[src/rtl/cpu_ctrl_pkg.sv]
// -----------------------------------------------------------------------------
// cpu_ctrl_pkg
// Shared definitions for the ALU control sequencer: the sequencer state
// encoding, instruction field bit positions, opcode constants and the bounds
// of the ALU-class opcode range.
// Optional feature macro used by consumers of this package: CTRL_MULDIV_EN.
// -----------------------------------------------------------------------------
package cpu_ctrl_pkg;

   typedef enum logic [3:0] {
      IDLE = 4'd0,
      T0   = 4'd1,
      T1   = 4'd2,
      T2   = 4'd3,
      T3   = 4'd4,
      T4   = 4'd5,
      T5   = 4'd6,
      T6   = 4'd7,
      HALT = 4'd8
   } state_e;

   // Instruction field bit positions
   localparam int OPC_MSB = 31;
   localparam int OPC_LSB = 27;
   localparam int RA_MSB  = 26;
   localparam int RA_LSB  = 23;
   localparam int RB_MSB  = 22;
   localparam int RB_LSB  = 19;
   localparam int RC_MSB  = 18;
   localparam int RC_LSB  = 15;

   // ALU-class opcode range (inclusive) and multiply/divide opcodes
   localparam logic [4:0] ALU_OPC_LO = 5'b00011;
   localparam logic [4:0] ALU_OPC_HI = 5'b01011;
   localparam logic [4:0] OPC_MUL    = 5'b01111;
   localparam logic [4:0] OPC_DIV    = 5'b10000;

   function automatic logic opc_is_alu(input logic [4:0] opc);
      return (opc >= ALU_OPC_LO) && (opc <= ALU_OPC_HI);
   endfunction

endpackage

[src/rtl/ir_decode.sv]
// -----------------------------------------------------------------------------
// ir_decode
// Purely combinational instruction decoder.
// Ports:
//   ir_i        in  32  instruction register contents
//   opcode_o    out  5  IR[31:27]
//   ra_o        out  4  IR[26:23] destination register
//   rb_o        out  4  IR[22:19] first source register
//   rc_o        out  4  IR[18:15] second source register
//   is_alu_o    out  1  opcode in the ALU-class range
//   is_muldiv_o out  1  opcode is MUL or DIV (only with CTRL_MULDIV_EN)
//   illegal_o   out  1  opcode not executable by the sequencer
// Macro: CTRL_MULDIV_EN makes MUL/DIV legal; otherwise is_muldiv_o is 0.
// -----------------------------------------------------------------------------
module ir_decode
   import cpu_ctrl_pkg::*;
(
   input  logic [31:0] ir_i,
   output logic [4:0]  opcode_o,
   output logic [3:0]  ra_o,
   output logic [3:0]  rb_o,
   output logic [3:0]  rc_o,
   output logic        is_alu_o,
   output logic        is_muldiv_o,
   output logic        illegal_o
);

   // Low instruction bits carry no information for the sequencer
   logic unused_ir_low;
   assign unused_ir_low = ^ir_i[RC_LSB-1:0];

   assign opcode_o = ir_i[OPC_MSB:OPC_LSB];
   assign ra_o     = ir_i[RA_MSB:RA_LSB];
   assign rb_o     = ir_i[RB_MSB:RB_LSB];
   assign rc_o     = ir_i[RC_MSB:RC_LSB];
   assign is_alu_o = opc_is_alu(opcode_o);

`ifdef CTRL_MULDIV_EN
   assign is_muldiv_o = (opcode_o == OPC_MUL) || (opcode_o == OPC_DIV);
`else
   assign is_muldiv_o = 1'b0;
`endif

   assign illegal_o = !(is_alu_o || is_muldiv_o);

endmodule

[src/rtl/alu_control_sequencer.sv]
// -----------------------------------------------------------------------------
// alu_control_sequencer
// Moore FSM issuing datapath control strobes for fetch (T0-T2) and
// register/ALU execution (T3-T6). Outputs depend only on the state register
// and IR, so Run and Mem_Ready never reach an output combinationally.
// Ports:
//   Clock, Clear (async active-high), Run, Mem_Ready, IR[31:0]   inputs
//   PC_Out, MDR_Out, ZLO_Out, ZHI_Out                           bus drives
//   PC_In, MDR_In, MAR_In, IR_In, Y_In, ZLO_In, ZHI_In,
//   LO_In, HI_In                                                 load enables
//   IncPC, Read, Rout_En, Rin_En, Rout_Sel[3:0], Rin_Sel[3:0],
//   CONTROL[4:0], Halted                                         control
// Macro: CTRL_MULDIV_EN enables the MUL/DIV path (T6 and the HI/LO strobes);
// without it ZHI_Out, ZHI_In, LO_In and HI_In stay 0.
// -----------------------------------------------------------------------------
module alu_control_sequencer
   import cpu_ctrl_pkg::*;
(
   input  logic        Clock,
   input  logic        Clear,
   input  logic        Run,
   input  logic        Mem_Ready,
   input  logic [31:0] IR,
   output logic        PC_Out,
   output logic        MDR_Out,
   output logic        ZLO_Out,
   output logic        ZHI_Out,
   output logic        PC_In,
   output logic        MDR_In,
   output logic        MAR_In,
   output logic        IR_In,
   output logic        Y_In,
   output logic        ZLO_In,
   output logic        ZHI_In,
   output logic        LO_In,
   output logic        HI_In,
   output logic        IncPC,
   output logic        Read,
   output logic        Rout_En,
   output logic        Rin_En,
   output logic [3:0]  Rout_Sel,
   output logic [3:0]  Rin_Sel,
   output logic [4:0]  CONTROL,
   output logic        Halted
);

   state_e     state_q, state_d;
   logic [4:0] opcode;
   logic [3:0] ra, rb, rc;
   logic       is_alu, is_muldiv, illegal;

   ir_decode u_ir_decode (
      .ir_i        (IR),
      .opcode_o    (opcode),
      .ra_o        (ra),
      .rb_o        (rb),
      .rc_o        (rc),
      .is_alu_o    (is_alu),
      .is_muldiv_o (is_muldiv),
      .illegal_o   (illegal)
   );

   // State register; Clear forces IDLE without waiting for a clock edge
   always_ff @(posedge Clock or posedge Clear) begin
      if (Clear) begin
         state_q <= IDLE;
      end else begin
         state_q <= state_d;
      end
   end

   // Next-state and Moore output decode
   always_comb begin
      state_d  = state_q;
      PC_Out   = 1'b0;
      MDR_Out  = 1'b0;
      ZLO_Out  = 1'b0;
      ZHI_Out  = 1'b0;
      PC_In    = 1'b0;
      MDR_In   = 1'b0;
      MAR_In   = 1'b0;
      IR_In    = 1'b0;
      Y_In     = 1'b0;
      ZLO_In   = 1'b0;
      ZHI_In   = 1'b0;
      LO_In    = 1'b0;
      HI_In    = 1'b0;
      IncPC    = 1'b0;
      Read     = 1'b0;
      Rout_En  = 1'b0;
      Rin_En   = 1'b0;
      Rout_Sel = 4'd0;
      Rin_Sel  = 4'd0;
      CONTROL  = 5'b00000;
      Halted   = 1'b0;
      case (state_q)
         IDLE: begin
            if (Run) state_d = T0;
            else     state_d = IDLE;
         end
         T0: begin
            PC_Out  = 1'b1;
            MAR_In  = 1'b1;
            IncPC   = 1'b1;
            ZLO_In  = 1'b1;
            state_d = T1;
         end
         T1: begin
            // Read/MDR_In are held for the whole memory wait
            ZLO_Out = 1'b1;
            PC_In   = 1'b1;
            Read    = 1'b1;
            MDR_In  = 1'b1;
            if (Mem_Ready) state_d = T2;
            else           state_d = T1;
         end
         T2: begin
            MDR_Out = 1'b1;
            IR_In   = 1'b1;
            state_d = T3;
         end
         T3: begin
            Rout_En  = 1'b1;
            Rout_Sel = rb;
            Y_In     = 1'b1;
            if (illegal) state_d = HALT;
            else         state_d = T4;
         end
         T4: begin
            Rout_En  = 1'b1;
            Rout_Sel = rc;
            ZLO_In   = 1'b1;
            CONTROL  = opcode;
`ifdef CTRL_MULDIV_EN
            ZHI_In   = is_muldiv;
`endif
            state_d  = T5;
         end
         T5: begin
            ZLO_Out = 1'b1;
            if (is_alu) begin
               Rin_En  = 1'b1;
               Rin_Sel = ra;
               state_d = Run ? T0 : IDLE;
            end else if (is_muldiv) begin
`ifdef CTRL_MULDIV_EN
               LO_In   = 1'b1;
               state_d = T6;
`else
               state_d = HALT;
`endif
            end else begin
               // IR changed under the sequencer; stop rather than guess
               state_d = HALT;
            end
         end
         T6: begin
`ifdef CTRL_MULDIV_EN
            ZHI_Out = 1'b1;
            HI_In   = 1'b1;
            state_d = Run ? T0 : IDLE;
`else
            state_d = IDLE;
`endif
         end
         HALT: begin
            Halted  = 1'b1;
            state_d = HALT;
         end
         default: begin
            state_d = IDLE;
         end
      endcase
   end

endmodule
[config.mk]
export PLATFORM = ihp-sg13g2
export DESIGN_NAME = alu_control_sequencer
export DESIGN_NICKNAME = d
export VERILOG_FILES = /design/src/rtl/cpu_ctrl_pkg.sv /design/src/rtl/ir_decode.sv /design/src/rtl/alu_control_sequencer.sv
export SDC_FILE = /design/constraint.sdc
export NUM_CORES = 1
export LEC_CHECK = 0
export BUFFER_PORTS_ARGS = -buffer_cell sg13g2_buf_2
export CAP_MARGIN = 20
export CORE_AREA = 18 18 81 84
export CTS_CLUSTER_DIAMETER = 50
export CTS_CLUSTER_SIZE = 6
export DETAILED_ROUTE_END_ITERATION = 8
export DIE_AREA = 0 0 99 102
export SLEW_MARGIN = 5
export SYNTH_ARGS = -nofsm -noshare
export SYNTH_HDL_FRONTEND = slang
export SYNTH_HIERARCHICAL = 1
export SYNTH_SLANG_ARGS = --single-unit
[constraint.sdc]
create_clock -name Clock -period 1.65 [get_ports Clock]
set_input_delay 0.165 -clock Clock [delete_from_list [all_inputs] [get_ports Clock]]
set_output_delay 0.165 -clock Clock [all_outputs]
set_load 0.01 [all_outputs]
==> flow_metrics.env <==
export IMPL_synthesis_area_um2=989
export IMPL_internal_power_w=0.000431
export IMPL_min_path_type="in -> async"
export IMPL_max_slew_margin_pct=92.7
export IMPL_cts_htree_levels=1
export IMPL_grt_pass1_vias=580
export IMPL_cts_hold_buffers_added=0
export IMPL_floorplan_initialDensity_pct=24.7
export IMPL_grt_use_total_pct=3.70
export IMPL_route_detailed_drc=0
export IMPL_max_flop_register="state_q"
export IMPL_fin_cells=121
export IMPL_dpl_cell_area_um2=1240
export IMPL_clkSinkCount=4
export IMPL_setup_worst_path_start_class="register"
export IMPL_required_time_at_the_worst_slack_endpoint_ns=1.48
export IMPL_layout_top_registers="state_q x4"
export IMPL_design_final_nets=159
export IMPL_numCtsBuffers=3
export IMPL_layout_drive_gt1_share_pct=44.6
export IMPL_critPathMaxStageDelay_ns=0.17
export IMPL_number_of_cells_after_detailed_placement=118
export IMPL_grt_remaining_overflow=0
export IMPL_routed_wl_um=2750
export IMPL_route_vias_total=558
export IMPL_critical_path_cell_chain="buf_1, nand2b_2, nor3_2, and2_1, buf_2"
export IMPL_pins_over_their_slew_limit=0
export IMPL_tightestPinTransition_ns=0.182
export IMPL_sw_frac_of_total_pct=38.7
export IMPL_hpwl_um=2470
export IMPL_num_io_pins=67
export IMPL_post_route_cell_area_um2=1260
export IMPL_tritoncts="done"
export IMPL_fin_hold_ws_ns=0.302
export IMPL_postCtsResizedCells=0
export IMPL_place_gp_congestion=0.547
export IMPL_grt_setup_unrepaired="false"
export IMPL_path_clk_slew_ns=0.03
export IMPL_pwr_share_comb_pct=61.2
export IMPL_critPathMaxFanout=8
export IMPL_timing_setup_critical_path_class="reg -> out"
export IMPL_numPortBuffers=47
export IMPL_antenna_cells_inserted=0
export IMPL_design_core_area_um2=4010
export IMPL_standard_cell_with_the_maximum_stage_delay_on_the_critical_path="sg13g2_dfrbpq_1"
export IMPL_floorplan_die_height_um=102
export IMPL_seq_power_share_pct=30.7
export IMPL_fmax_ghz=0.893
export IMPL_r2r_worst_path_cells=3
export IMPL_largest_register_ff_count=4
export IMPL_clkLatencyLatePin_ns=0.13
export IMPL_drv_fanout=0
export IMPL_grt_first_pass_wirelength_um=4120
export IMPL_grt_start_max_net_pins=9
export IMPL_detailedRoute_firstIterationViolations=32
export IMPL_avgRoutedWirePerCell_um=22.7
export IMPL_setup_viol=0
export IMPL_detailedRoute_firstPassIterationCount=2
export IMPL_worst_clock_skew_ns=0.00160
export IMPL_power_per_cell_area_nw_per_um2=556
export IMPL_final_hold_vio_count=0
export IMPL_post_cts_repair_setup_buffers=0
export IMPL_syn_avg_cell_area_um2=10.6
export IMPL_power_switching_w=0.000272
export IMPL_ctsRootBufferMaster="sg13g2_buf_2"
export IMPL_portion_of_total_power_attributed_to_the_clock_network_pct=8.1
export IMPL_status="complete, no violations"
export IMPL_antenna_found_initial=0
export IMPL_number_of_standard_cells_after_synthesis=93
export IMPL_power_ir_vdd_worst_mv=1.76
export IMPL_dr_vias_cell=4.61
export IMPL_synthesis_yosys_warnings=4
export IMPL_num_rows=17
export IMPL_setup_tns_final_ns=0
export IMPL_postRouteAntennaNets=0
export IMPL_critical_path_arrival_ns=0.95
export IMPL_max_clock_path_buffers=2
export IMPL_power_leakage_nw=174
export IMPL_fin_crit_ns=1.12
export IMPL_max_cap_violations=0
export IMPL_timing_final_crit_share_pct=67.9
export IMPL_crit_end_element="output port"
export IMPL_syn2layout_area_growth_pct=27.9
export IMPL_tapcell_inserted=0
export IMPL_die_footprint_um2=10100
export IMPL_die_width_um=99
==> stage by stage <==
step	setup WS (ns)	utilization [%]	total power [W]
after global placement	0.610	30.9	0.000636
after global routing	0.438	31.5	0.000759
after CTS	0.522	31.5	0.000711
after floorplan	0.754	-	0.000516
final	0.530	31.5	0.000703
after detailed placement	0.560	30.9	0.000652
==> layout by cell type, fill, tap and decap left out <==
cell type	n
sg13g2_nor3_2	1
sg13g2_or2_1	3
sg13g2_nor2_2	1
sg13g2_a21o_1	3
sg13g2_o21ai_1	1
sg13g2_buf_1	4
sg13g2_inv_1	5
sg13g2_nand2b_2	2
sg13g2_and2_1	9
sg13g2_nor3_1	6
sg13g2_dfrbpq_1	4
sg13g2_nand2b_1	4
sg13g2_nor2b_1	6
sg13g2_mux4_1	1
sg13g2_nor2_1	8
sg13g2_a21oi_1	6
sg13g2_buf_2	50
sg13g2_tielo	4
sg13g2_nand2_1	3
==> area by class of cell <==
class	instances	area (um^2)
multi-input combinational	54	530
sequential	4	196
clock buffer	3	27.2
fill	296	2750
inverter	5	27.2
timing repair buffer	51	455
tie	4	29.0
==> power by group through the flow <==
stage          registers [W]  clock network [W]  logic (W)
2_1_floorplan       0.000221                  0   0.000295
3_3_place_gp        0.000215                  0   0.000420
3_5_place_dp        0.000218                  0   0.000434
4_1_cts             0.000217          0.0000580   0.000436
5_1_grt             0.000220          0.0000627   0.000476
6_report            0.000216          0.0000569   0.000430
==> routing by layer <==
metal	up-vias	wire length (um)	GRT usage [%]
Metal1	321	-	-
Metal2	237	1620	9.83
Metal3	0	1120	5.43
Metal4	0	0	0
Metal5	-	0	0
==> path summary, 6_finish.rpt <==
kind / endpoint / startpoint / slack (ns)
setup / recovery: Rin_Sel[1] / state_q[0] / 0.53
hold / removal: state_q[3] / Clear / 0.30
setup reg to reg: state_q[0] / state_q[1] / 0.80
hold reg to reg: state_q[1] / state_q[1] / 0.42
max in group asynchronous: state_q[0] / Clear / 1.33
min in group Clock: state_q[0] / Mem_Ready / 0.34
==> critical path: cells and delay by family (launching register included) <==
family | cells | cell delay, ns
buffers and inverters | 2 | 0.22
and+or+nand+nor | 3 | 0.44
DFF | 1 | 0.17
No activity file was read; power rests on OpenSTA's default activity.
